### config.mk
export PLATFORM = ihp-sg13g2
export DESIGN_NAME = dmem_arbiter
export DESIGN_NICKNAME = d
export VERILOG_FILES = /design/src/rtl/dmem_arb_pkg.sv /design/src/rtl/rr_arb2.sv /design/src/rtl/dmem_arbiter.sv
export SDC_FILE = /design/constraint.sdc
export NUM_CORES = 1
export LEC_CHECK = 0
export BUFFER_PORTS_ARGS = -buffer_cell sg13g2_buf_2
export CAP_MARGIN = 10
export CORE_UTILIZATION = 38
export DETAILED_ROUTE_END_ITERATION = 10
export PLACE_DENSITY = 0.68
export SKIP_LAST_GASP = 1
export SYNTH_ARGS = -nofsm -noshare
export SYNTH_HDL_FRONTEND = slang
export SYNTH_HIERARCHICAL = 1
export SYNTH_SLANG_ARGS = --single-unit
### constraint.sdc
create_clock -name clk -period 1.4 [get_ports clk]
set_clock_uncertainty 0.15 [all_clocks]
set_input_delay 0.07 -clock clk [delete_from_list [all_inputs] [get_ports clk]]
set_output_delay 0.07 -clock clk [all_outputs]
set_load 0.01 [all_outputs]
### src/rtl/dmem_arb_pkg.sv
// Shared types and default sizing for the data-memory arbiter.
package dmem_arb_pkg;

  localparam int DATA_WIDTH_DEF    = 32;
  localparam int ADDRESS_WIDTH_DEF = 20;
  localparam int MEM_BYTES_DEF     = 4096;

  typedef enum logic [1:0] {
    IDLE  = 2'd0,
    SERVE = 2'd1,
    DONE  = 2'd2
  } state_e;

endpackage

### src/rtl/rr_arb2.sv
// Two-way round-robin pick: a lone requester wins, on contention the
// requester that was not served last wins.
module rr_arb2 (
  input  logic [1:0] req,
  input  logic       last,
  output logic       valid,
  output logic       gnt
);

  // Combinational winner selection from the request pair and last-served index.
  always_comb begin
    valid = |req;
    gnt   = 1'b0;
    case (req)
      2'b01:   gnt = 1'b0;
      2'b10:   gnt = 1'b1;
      2'b11:   gnt = ~last;
      default: gnt = 1'b0;
    endcase
  end

endmodule

### src/rtl/dmem_arbiter.sv
// Arbitrates two requesters onto a single data-memory port. One transaction
// takes IDLE -> SERVE -> DONE; fields are latched at grant so requesters may
// wiggle req while a transaction is in flight without disturbing it.
module dmem_arbiter
  import dmem_arb_pkg::*;
#(
  parameter int DATA_WIDTH    = DATA_WIDTH_DEF,
  parameter int ADDRESS_WIDTH = ADDRESS_WIDTH_DEF,
  parameter int MEM_BYTES     = MEM_BYTES_DEF
) (
  input  logic                       clk,
  input  logic                       rst,
  input  logic [1:0]                 req,
  input  logic [1:0]                 we,
  input  logic [1:0]                 be,
  input  logic [2*ADDRESS_WIDTH-1:0] addr,
  input  logic [2*DATA_WIDTH-1:0]    wdata,
  output logic [1:0]                 done,
  output logic                       err,
  output logic [DATA_WIDTH-1:0]      rdata,
  output logic [ADDRESS_WIDTH-1:0]   mem_address,
  output logic [DATA_WIDTH-1:0]      mem_write_data,
  output logic                       mem_we,
  output logic                       mem_re,
  output logic                       mem_be,
  input  logic [DATA_WIDTH-1:0]      mem_read_data
);

  // One extra bit so the limit itself is representable when it equals 2**ADDRESS_WIDTH.
  localparam logic [ADDRESS_WIDTH:0] MEM_LIMIT = (ADDRESS_WIDTH+1)'(MEM_BYTES);

  state_e                    state_q, state_d;
  logic                      last_q, last_d;
  logic                      g_q, g_d;
  logic                      we_q, we_d;
  logic                      be_q, be_d;
  logic                      oor_q, oor_d;
  logic [ADDRESS_WIDTH-1:0]  addr_q, addr_d;
  logic [DATA_WIDTH-1:0]     wdata_q, wdata_d;
  logic [1:0]                done_q, done_d;
  logic                      err_q, err_d;
  logic [DATA_WIDTH-1:0]     rdata_q, rdata_d;
  logic                      mem_we_q, mem_we_d;
  logic                      mem_re_q, mem_re_d;

  logic                      arb_valid;
  logic                      arb_gnt;
  logic                      sel_oor;
  logic [ADDRESS_WIDTH-1:0]  addr_s  [2];
  logic [DATA_WIDTH-1:0]     wdata_s [2];

  genvar gi;
  generate
    for (gi = 0; gi < 2; gi++) begin : g_slice
      assign addr_s[gi]  = addr[gi*ADDRESS_WIDTH +: ADDRESS_WIDTH];
      assign wdata_s[gi] = wdata[gi*DATA_WIDTH +: DATA_WIDTH];
    end
  endgenerate

  rr_arb2 u_rr_arb2 (
    .req   (req),
    .last  (last_q),
    .valid (arb_valid),
    .gnt   (arb_gnt)
  );

  assign sel_oor = ({1'b0, addr_s[arb_gnt]} >= MEM_LIMIT);

  // Next-state and next-output computation for the three-phase transaction.
  always_comb begin
    state_d  = state_q;
    last_d   = last_q;
    g_d      = g_q;
    we_d     = we_q;
    be_d     = be_q;
    oor_d    = oor_q;
    addr_d   = addr_q;
    wdata_d  = wdata_q;
    rdata_d  = rdata_q;
    done_d   = 2'b00;
    err_d    = 1'b0;
    mem_we_d = 1'b0;
    mem_re_d = 1'b0;
    case (state_q)
      IDLE: begin
        if (arb_valid) begin
          g_d      = arb_gnt;
          we_d     = we[arb_gnt];
          be_d     = be[arb_gnt];
          addr_d   = addr_s[arb_gnt];
          wdata_d  = wdata_s[arb_gnt];
          oor_d    = sel_oor;
          // Strobes are registered so they are high exactly during SERVE.
          mem_we_d = we[arb_gnt] & ~sel_oor;
          mem_re_d = ~we[arb_gnt] & ~sel_oor;
          state_d  = SERVE;
        end
      end
      SERVE: begin
        rdata_d      = (we_q || oor_q) ? '0 : mem_read_data;
        done_d[g_q]  = 1'b1;
        err_d        = oor_q;
        state_d      = DONE;
      end
      DONE: begin
        last_d  = g_q;
        state_d = IDLE;
      end
      default: state_d = IDLE;
    endcase
  end

  // State and output registers; reset also kills any in-flight memory strobe.
  always_ff @(posedge clk or negedge rst) begin
    if (!rst) begin
      state_q  <= IDLE;
      last_q   <= 1'b1;
      g_q      <= 1'b0;
      we_q     <= 1'b0;
      be_q     <= 1'b0;
      oor_q    <= 1'b0;
      addr_q   <= '0;
      wdata_q  <= '0;
      done_q   <= 2'b00;
      err_q    <= 1'b0;
      rdata_q  <= '0;
      mem_we_q <= 1'b0;
      mem_re_q <= 1'b0;
    end else begin
      state_q  <= state_d;
      last_q   <= last_d;
      g_q      <= g_d;
      we_q     <= we_d;
      be_q     <= be_d;
      oor_q    <= oor_d;
      addr_q   <= addr_d;
      wdata_q  <= wdata_d;
      done_q   <= done_d;
      err_q    <= err_d;
      rdata_q  <= rdata_d;
      mem_we_q <= mem_we_d;
      mem_re_q <= mem_re_d;
    end
  end

  assign done           = done_q;
  assign err            = err_q;
  assign rdata          = rdata_q;
  assign mem_address    = addr_q;
  assign mem_write_data = wdata_q;
  assign mem_be         = be_q;
  assign mem_we         = mem_we_q;
  assign mem_re         = mem_re_q;

endmodule

==> results of run 1 <==
-- routing by layer --
| layer | GRT usage, % | vias up | share of wire (%) |
|---|---|---|---|
| Metal5 | 0 | - | 0 |
| Metal3 | 15.6 | 198 | 42 |
| Metal2 | 27.1 | 2247 | 52 |
| Metal4 | 0.618 | 0 | 5.6 |
| Metal1 | - | 2394 | - |
-- registers in the layout (all words and copies together) (netlist names) --
| register | count |
|---|---|
| mem_address | 20 |
| oor_q | 1 |
| mem_re | 1 |
| mem_we | 1 |
| done | 2 |
| mem_be | 1 |
| g_q | 1 |
| we_q | 1 |
| err | 1 |
| mem_write_data | 32 |
| rdata | 32 |
| state_q | 2 |
| last_q | 1 |
-- kinds of logic after synthesis --
kind of cell    count (synthesis)
mux                             5
buf+inv                        66
flops                          96
compound gates                139
simple gates                  125
-- final cells by class --
| cell class | instances | area, µm² |
|---|---|---|
| timing repair buffer | 448 | 5040 |
| multi-input combinational | 269 | 2470 |
| fill | 907 | 6720 |
| inverter | 35 | 191 |
| sequential | 96 | 4700 |
| clock buffer | 17 | 749 |
-- worst max-delay path by stage --
stage | startpoint | end | slack [ps]
6_report | last_q | mem_address[12] | 80
5_1_grt | last_q | mem_address[1] | 0.2
4_1_cts | last_q | mem_address[3] | 70
3_5_place_dp | last_q | mem_address[3] | -20
3_3_place_gp | last_q | mem_we | 110
2_1_floorplan | last_q | mem_we | 230
-- layout by cell type (no fill, tap or decap), types with 2 or more instances in the layout --
| cell type | netlist | routed |
|---|---|---|
| a21oi_2 | 1 | 2 |
| a22oi_1 | 32 | 32 |
| buf_8 | 7 | 5 |
| a21oi_1 | 105 | 104 |
| dfrbpq_1 | 96 | 96 |
| and2_1 | 3 | 3 |
| buf_1 | 19 | 60 |
| nor4_1 | 2 | 2 |
| nand2b_1 | 2 | 2 |
| nor2b_1 | 53 | 53 |
| nand2_1 | 2 | 2 |
| mux2_1 | 5 | 5 |
| buf_16 | 0 | 16 |
| buf_2 | 3 | 243 |
| inv_1 | 35 | 35 |
| nor2_1 | 57 | 57 |
| dlygate4sd3_1 | 0 | 141 |
-- power by group --
group / total (mW) / switching [mW] / internal, mW
sequential: 5.18 / 0.304 / 4.88
clock: 2.49 / 0.783 / 1.71
combinational: 2.67 / 1.38 / 1.29
total: 10.3 / 2.47 / 7.87
-- timing repair --
| action | 4_1_cts | 5_1_grt |
|---|---|---|
| setup endpoints to repair | 4 | 6 |
| hold endpoints to repair | 93 | 0 |
| gates resized for setup | 1 | 2 |
| hold buffers | 141 | 0 |
| pin swaps | 0 | 0 |
-- worst max-delay path, delay by kind of cell (launching register included) --
kind / cells / cell delay, ps
buffers and inverters: 2 / 430
flip-flops: 1 / 180
AO/OA/AOI/OAI: 1 / 130
multiplexers: 2 / 310
-- synth_stat cells, types with 3 or more instances --
cell type	n
inv_1	35
a22oi_1	32
dfrbpq_1	96
nor2_1	57
nor2b_1	53
and2_1	3
a21oi_1	105
mux2_1	5
buf_2	3
buf_8	7
buf_1	19
-- metrics by stage --
stage | total power, mW | TNS [ps] | utilization [%] | instances | hold slack, ps
global route | 10.8 | 0 | 66.2 | 865 | 27.2
global placement | 7.49 | 0 | 50.7 | 706 | 98.9
floorplan | 6.35 | 0 | - | 431 | 17.0
detailed placement | 7.56 | -24.9 | 50.8 | 707 | 101
CTS | 10.3 | 0 | 66.2 | 865 | 9.55
finish | 10.3 | 0 | 66.2 | 865 | 18.0
==> results.yml, run 1 <==
worst_setup_path:
  endpoint_kind: "flop"
  r2r-end: "mem_address[12]"
  r2r_slack_ps: 80
  crit_top_cell: "mux2_1"
  start_kind: "flop"
  worstPathArrival_ps: 1350
  cp.required_ps: 1430
  path_max_fanout: 4
  path_class: "flop to flop"
  slowest_stage: "dlygate4sd3_1"
  cpPeakStageDelay_ps: 390
  r2r_cells: 5
  reg2reg_from: "last_q"
  path_cells: "inv_1 > a21oi_2 > mux2_1 > dlygate4sd3_1 > mux2_1"
clock_tree:
  cts_tree: "built"
  cts_max_level: 4
  post-cts-setup-buffers: 0
  numCtsBuffers: 17
  cts_root_buf: "buf_8"
  insertion_delay_ps: 290
  path_clk_slew_ps: 30
  clkSinkCount: 96
  ctsLongestPathBuffers: 2
place:
  hpwl_um: 16100
  place.gp.congestion: 0.604
  preCtsSetupSlack_ps: -20.5
  io_buffers: 233
  place_area_um2: 10100
logic_synthesis:
  synthSimpleGateAreaFrac_pct: 13.6
  synthMuxAreaShare_pct: 1.18
  yosysUniqueCellTypes: 23
  synth_compound_area_share_pct: 17.2
  avgSynthCellArea_um2: 17.9
  yosys.area.top_type: "dfrbpq_1"
  synthCells: 431
  yosys_warnings: 4
  synth_top_area_share_pct: 61.0
  syn_area_um2: 7720
  yosys-top-cells-area: "dfrbpq_1 61%, a21oi_1 12%, nor2b_1 6.2%, nor2_1 5.4%, a22oi_1 4.5%"
  yosys.area_share.xor_xnor_pct: 0
  syn-num-nets: 575
  ys_ff_latch: 96
  ys_seq_area_share_pct: 61.0
  synth_comb_area_leader: "compound AO/OA/AOI/OAI gates"
  synth_ff_type: "dfrbpq_1"
drt:
  first_iter_violations: 287
  wl_metal4_um: 1390
  via_per_inst: 5.59
  metal3WireLength_um: 10600
  drt-metal2-wl_um: 13000
  drt-pass1-iter-count: 4
  drc: 0
  vias: 4839
  avgRoutedWirePerCell_um: 28.9
  wirelength_um: 25000
  antenna_left: 0
hold_path:
  whs_path_depth: 5
  hp-class: "input pin to flop"
  hp-start: "req[1]"
  whs_endpoint: "g_q"
floorplanning:
  core_um2: 19900
  num_rows: 37
  taps: 0
  io_pins: 234
  die_h_um: 178
  die_w_um: 178
  die_area_um2: 31500
  start_util_pct: 38.8
timing:
  hold_viol_final: 0
  setup_viol: 0
  fin_crit_ps: 1320
  drv_fanout: 1
  fin_ws_ps: 76.1
  drv_slew: 0
  slew_headroom_pct: 88.3
  fmax_mhz: 755
  timing.final.crit_share_pct: 94.6
  rsz0062_at_grt: "no"
  worst_pin_slew_ps: 294
grt:
  grt_max_degree: 17
  grt_usage_pct: 10.5
  grt_pass1_vias: 4932
  antenna_found_initial: 0
  grt_overflow: 0
  grt_first_pass_wirelength_um: 36500
cells_and_area:
  drive_above_1_share_pct: 31.0
  fin_area_um2: 13100
  n_antenna_cell: 0
  area_delta_synth_final_pct: 70.4
  final_nets: 1011
run:
  cap_violations: 0
run_status:
  outcome: "complete, but fails checks"
  violations: "fanout limit"
power:
  total_leakage_power_nw: 559
  pwr_density_cell_nw_per_um2: 786
  ir_drop_mv: 7.79
Note: power is estimated with default switching activity, not from simulation.
==> inputs of run 2 (changes only) <==
--- a/config.mk
+++ b/config.mk
@@ -5,11 +5,13 @@
 export SDC_FILE = /design/constraint.sdc
 export NUM_CORES = 1
 export LEC_CHECK = 0
+export ABC_AREA = 1
 export BUFFER_PORTS_ARGS = -buffer_cell sg13g2_buf_2
 export CAP_MARGIN = 10
-export CORE_UTILIZATION = 38
+export CORE_UTILIZATION = 48
 export DETAILED_ROUTE_END_ITERATION = 10
-export PLACE_DENSITY = 0.68
+export PLACE_DENSITY = 0.82
+export SETUP_SLACK_MARGIN = 0.2
 export SKIP_LAST_GASP = 1
 export SYNTH_ARGS = -nofsm -noshare
 export SYNTH_HDL_FRONTEND = slang
==> run 2 against run 1 <==
Effect of this change:
- the run still ends with fanout limit unresolved
- cell count is 8.3% higher
- wire length is 29% higher
- area after synthesis is 3.4% higher
- maximum frequency is 2.1% higher
- largest power group unchanged
==> results.yml, run 2 <==
timing:
  timing.setup.tns_ps: 0
  rsz0062_at_grt: "yes"
  timing.final.crit_share_pct: 92.6
  fmax_mhz: 772
  drv_slew: 0
  drv_fanout: 1
  hold_viol_final: 0
  worst_pin_slew_ps: 250
  slew_headroom_pct: 90.0
  fin_crit_ps: 1300
  setup_viol: 0
grt:
  grt_pass1_vias: 5353
  grt_overflow: 0
  grt_first_pass_wirelength_um: 41600
  grt_usage_pct: 14.3
  antenna_found_initial: 0
  grt_max_degree: 17
clock_tree:
  cts_root_buf: "buf_4"
  cts_tree: "built"
  numCtsBuffers: 17
  cts_max_level: 4
  insertion_delay_ps: 330
  ctsLongestPathBuffers: 2
  path_clk_slew_ps: 40
  clkSinkCount: 96
floorplanning:
  num_rows: 33
  die_h_um: 164
  taps: 0
  die_w_um: 164
  start_util_pct: 49.7
  core_um2: 16000
  die_area_um2: 26900
  io_pins: 234
worst_setup_path:
  reg2reg_from: "last_q"
  start_kind: "flop"
  endpoint_kind: "flop"
  cp.required_ps: 1460
  r2r_cells: 9
  path_max_fanout: 8
  r2r-end: "mem_write_data[25]"
  cp_top_family: "buffers and inverters"
  path_cells: "inv_2 > a21oi_2 > inv_4 > buf_16 > buf_4 > buf_1 > nand2b_1 > o21ai_1 > a21oi_1"
  cpPeakStageDelay_ps: 190
  slowest_stage: "dfrbpq_2"
  r2r_slack_ps: 100
  worstPathArrival_ps: 1350
  path_class: "flop to flop"
  cp_num_buf_inv: 5
logic_synthesis:
  yosys_warnings: 4
  yosysMostFrequentCell: "dfrbpq_1"
  netlist_top_cells_count: "96 x dfrbpq_1, 82 x o21ai_1, 60 x nand2_1, 51 x nand2b_1, 51 x nor2_1"
  syn_area_um2: 7980
  yosys-top-cells-area: "dfrbpq_1 59%, o21ai_1 9.3%, nand2b_1 5.8%, nand2_1 5.5%, a21oi_1 5.3%"
  yosysUniqueCellTypes: 21
  avgSynthCellArea_um2: 16.7
  ys_ff_latch: 96
  synthCells: 477
  synth_ff_type: "dfrbpq_1"
  synth_top_area_share_pct: 58.9
  yosys.area.top_type: "dfrbpq_1"
  syn-num-nets: 621
  ys_seq_area_share_pct: 58.9
power:
  clkPwrFrac_pct: 15.2
  swShare_pct: 28.6
  switchingPower_mw: 2.89
  sequentialPowerShare_pct: 51.5
  ir_drop_mv: 10.6
  intPower_mw: 7.20
  total_leakage_power_nw: 315
  comb_power_share_pct: 33.3
  pwr_density_cell_nw_per_um2: 739
drt:
  vias: 5778
  via_per_inst: 6.17
  wirelength_um: 32100
  drc: 0
  drt-pass1-iter-count: 5
  antenna_left: 0
  first_iter_violations: 566
  avgRoutedWirePerCell_um: 34.3
cells_and_area:
  area_delta_synth_final_pct: 71.0
  fin_util_pct: 85.1
  fillCellCount: 475
  final_nets: 1083
  n_antenna_cell: 0
  final_common_cell: "buf_2"
  layout_common_cells: "249 x buf_2, 142 x dlygate4sd3_1, 95 x dfrbpq_1"
  drive_above_1_share_pct: 33.4
place:
  place.gp.congestion: 0.610
  io_buffers: 233
  hpwl_um: 16500
run:
  cap_violations: 0
hold_path:
  whs_endpoint: "mem_address[12]"
  whs_path_depth: 6
  hp-class: "input pin to flop"
  hp-start: "req[1]"
run_status:
  outcome: "complete, but fails checks"
  violations: "fanout limit"
## run 2: how the worst max path moves through the flow
stage	from	end	cells past startpoint
after floorplan	last_q	mem_re	9
after global placement	last_q	mem_we	10
after detailed placement	last_q	mem_re	10
after CTS	last_q	mem_write_data[23]	8
after global routing	last_q	mem_we	9
final	last_q	mem_write_data[25]	9
## run 2: logic make-up (layout without fill, tap and decap cells)
kind of cell    count (synthesis)  after routing  synth area share [%]
mux                             4              4                 0.910
buf+inv                        72            532                  7.80
simple gates                  175            175                  17.5
compound gates                130            130                  14.8
flops                          96             96                  58.9
## run 2: area by class of cell
| cell class | count | area [µm²] | share of cell area [%] |
|---|---|---|---|
| inverter | 43 | 249 | 1.82 |
| sequential | 96 | 4700 | 34.5 |
| multi-input combinational | 309 | 2730 | 20.0 |
| clock buffer | 17 | 392 | 2.87 |
| timing repair buffer | 472 | 5570 | 40.8 |
## run 2: through the flow
step                hold WS, ps  setup WS, ps  cell area (µm²)  instances  power [mW]
floorplan                  17.0           376             7980        477        6.44
global placement           95.8           164            10300        751        7.40
detailed placement         96.9          76.8            10300        751        7.51
CTS                       0.430           200            13100        916        9.32
global route               93.5          46.3            13600        937        10.5
finish                     80.5           104            13600        937        10.1
## run 2: timing repair
action                                  4_1_cts  5_1_grt
hold buffers                                143        0
endpoints found under the setup margin       39       43
resized for setup                            17       62
pin swaps                                     3       17
hold endpoints to repair                    107        0
setup buffers                                 5       21
## run 2: routing by layer
layer	routed length (µm)	vias up	global-route usage, %
Metal1	-	2539	-
Metal2	15800	2746	37.8
Metal3	12500	483	20.2
Metal4	3840	10	1.26
Metal5	32	-	0
## run 2: tightest hold or removal path: stages
cell and delay (ps):
buf_2 70, inv_4 30, nand2b_1 60, nand2_2 60, buf_1 150, a21oi_1 90
## run 2: power groups by stage
stage,registers (mW),logic (mW),clock network [mW]
finish,5.19,3.36,1.53
global route,5.24,3.57,1.64
CTS,5.10,2.69,1.53
detailed placement,5.13,2.38,0
global placement,5.11,2.29,0
floorplan,5.23,1.20,0
==> inputs of run 3 (changes only) <==
--- a/config.mk
+++ b/config.mk
@@ -6,11 +6,11 @@
 export NUM_CORES = 1
 export LEC_CHECK = 0
 export ABC_AREA = 1
-export BUFFER_PORTS_ARGS = -buffer_cell sg13g2_buf_2
-export CAP_MARGIN = 10
-export CORE_UTILIZATION = 48
+export BUFFER_PORTS_ARGS = -buffer_cell sg13g2_buf_4
+export CAP_MARGIN = 20
+export CORE_UTILIZATION = 51
 export DETAILED_ROUTE_END_ITERATION = 10
-export PLACE_DENSITY = 0.82
+export PLACE_DENSITY = 0.87
 export SETUP_SLACK_MARGIN = 0.2
 export SKIP_LAST_GASP = 1
 export SYNTH_ARGS = -nofsm -noshare
==> constraint.sdc (replaced) <==
create_clock -name clk -period 1.6 [get_ports clk]
set_clock_uncertainty 0.15 [all_clocks]
set_input_delay 0.08 -clock clk [delete_from_list [all_inputs] [get_ports clk]]
set_output_delay 0.08 -clock clk [all_outputs]
set_load 0.01 [all_outputs]
==> run 3 against run 2 <==
Effect of this change:
- the flow still finishes with violations (fanout limit)
- sequential power decreased by 11%
- sequential cell count unchanged
- critical path depth increased by 1
- die area decreased by 4.6%
- sequential share of layout area decreased by 1.8 points
- first-iteration DRC count increased by 15%
- via count increased by 5.7%
- count of clock-buffer cells in the layout unchanged
- clock power decreased by 7%
- critical endpoint is now mem_address[3]
- largest cell class unchanged
==> results.yml, run 3 (synthesized netlist as in run 2, its figures left out) <==
power:
  ir_drop_mv: 12.0
  pwr_density_cell_nw_per_um2: 634
  total_leakage_power_nw: 251
  power_mw: 9.13
worst_setup_path:
  path_max_fanout: 8
  slowest_stage: "dlygate4sd3_1"
  start_kind: "input pin"
  path_cells: "dlygate4sd3_1 > buf_4 > inv_4 > nand2b_1 > nand2_2 > inv_2 > buf_2 > buf_1 > nor2_1 > a21oi_1"
  cp_num_buf_inv: 6
  cp_top_family: "buffers and inverters"
  cpPeakStageDelay_ps: 360
  reg2reg_from: "last_q"
  critPathLaunch: "req[1]"
  cp.required_ps: 1640
  endpoint_kind: "flop"
  path_class: "input pin to flop"
  worstPathArrival_ps: 1440
cells_and_area:
  final_nets: 1068
  final_common_cell: "buf_4"
  fin_cells: 922
  n_antenna_cell: 0
  layout_common_cells: "238 x buf_4, 143 x dlygate4sd3_1, 95 x dfrbpq_1"
  fillCellCount: 245
  area_delta_synth_final_pct: 80.4
  drive_above_1_share_pct: 31.0
clock_tree:
  path_clk_slew_ps: 40
  clkSinkCount: 96
  ctsLongestPathBuffers: 2
  insertion_delay_ps: 330
  cts_tree: "built"
  cts_root_buf: "buf_4"
  numCtsBuffers: 17
  cts_max_level: 4
place:
  placed_cells: 750
  io_buffers: 233
  hpwl_um: 17700
  place.gp.congestion: 0.628
  preCtsSetupSlack_ps: 212
drt:
  drc: 0
  avgRoutedWirePerCell_um: 39.1
  first_iter_violations: 652
  vias: 6107
  via_per_inst: 6.62
  drt-pass1-iter-count: 5
  wirelength_um: 36100
  antenna_left: 0
timing:
  hold_slack_ps: 150
  slew_headroom_pct: 89.8
  timing.setup.tns_ps: 0
  timing.final.crit_share_pct: 87.6
  fmax_mhz: 713
  fin_crit_ps: 1400
  drv_slew: 0
  hold_viol_final: 0
  worst_pin_slew_ps: 255
  setup_viol: 0
  fin_ws_ps: 198
  rsz0062_at_grt: "no"
  drv_fanout: 1
hold_path:
  hp-class: "flop to flop"
  hp-start: "rdata[5]"
grt:
  grt_first_pass_wirelength_um: 47500
  antenna_found_initial: 0
  grt_overflow: 0
  grt_usage_pct: 16.9
  grt_max_degree: 17
  grt_pass1_vias: 5673
floorplanning:
  num_rows: 32
  start_util_pct: 52.9
  io_pins: 234
  die_w_um: 160
  taps: 0
  die_area_um2: 25600
  core_um2: 15100
  die_h_um: 160
run:
  cap_violations: 0
run_status:
  outcome: "complete, but fails checks"
  violations: "fanout limit"
-- run 3: final timing paths --
check,end,slack (ps),depth (start not counted)
worst max-delay path,mem_address[3],200,10
worst min-delay path,rdata[5],150,2
worst max register to register,oor_q,210,10
worst min register to register,rdata[5],150,2
max in group asynchronous,state_q[0],520,4
min in group asynchronous,mem_address[1],350,3
-- run 3: layer usage --
metal	share of wire (%)	vias up	wire [µm]	GRT usage, %
Metal5	0.011	-	4	0
Metal4	13	2	4670	2.84
Metal3	38	541	13700	22.2
Metal2	49	3061	17700	46.0
Metal1	-	2503	-	-
-- run 3: layout make-up --
class	count	area (µm²)	share of cell area (%)
inverter	43	247	1.71
clock buffer	17	392	2.72
timing repair buffer	457	6370	44.2
multi-input combinational	309	2680	18.6
sequential	96	4700	32.7
-- run 3: where the power goes --
group / internal (mW) / total (mW) / switching [mW]
registers: 4.22 / 4.61 / 0.391
clock network: 0.755 / 1.42 / 0.663
logic: 1.45 / 3.10 / 1.65
total: 6.42 / 9.13 / 2.70
-- run 3: tightest hold or removal path: stages (launching register included) --
cell and delay [ps]:
dfrbpq_1 180, nand2_1 40, o21ai_1 40
-- run 3: what timing repair did --
| action | 4_1_cts | 5_1_grt |
|---|---|---|
| resized for setup | 0 | 25 |
| endpoints found under the setup margin | 1 | 51 |
| hold buffers | 144 | 0 |
| setup buffers | 0 | 11 |
| pin swaps | 1 | 5 |
| hold endpoints to repair | 101 | 0 |
-- run 3: metrics by stage --
| stage | util, % | area [µm²] |
|---|---|---|
| floorplan | - | 7980 |
| global placement | 76.2 | 11500 |
| detailed placement | 76.2 | 11500 |
| CTS | 94.4 | 14200 |
| global route | 95.4 | 14400 |
| finish | 95.4 | 14400 |
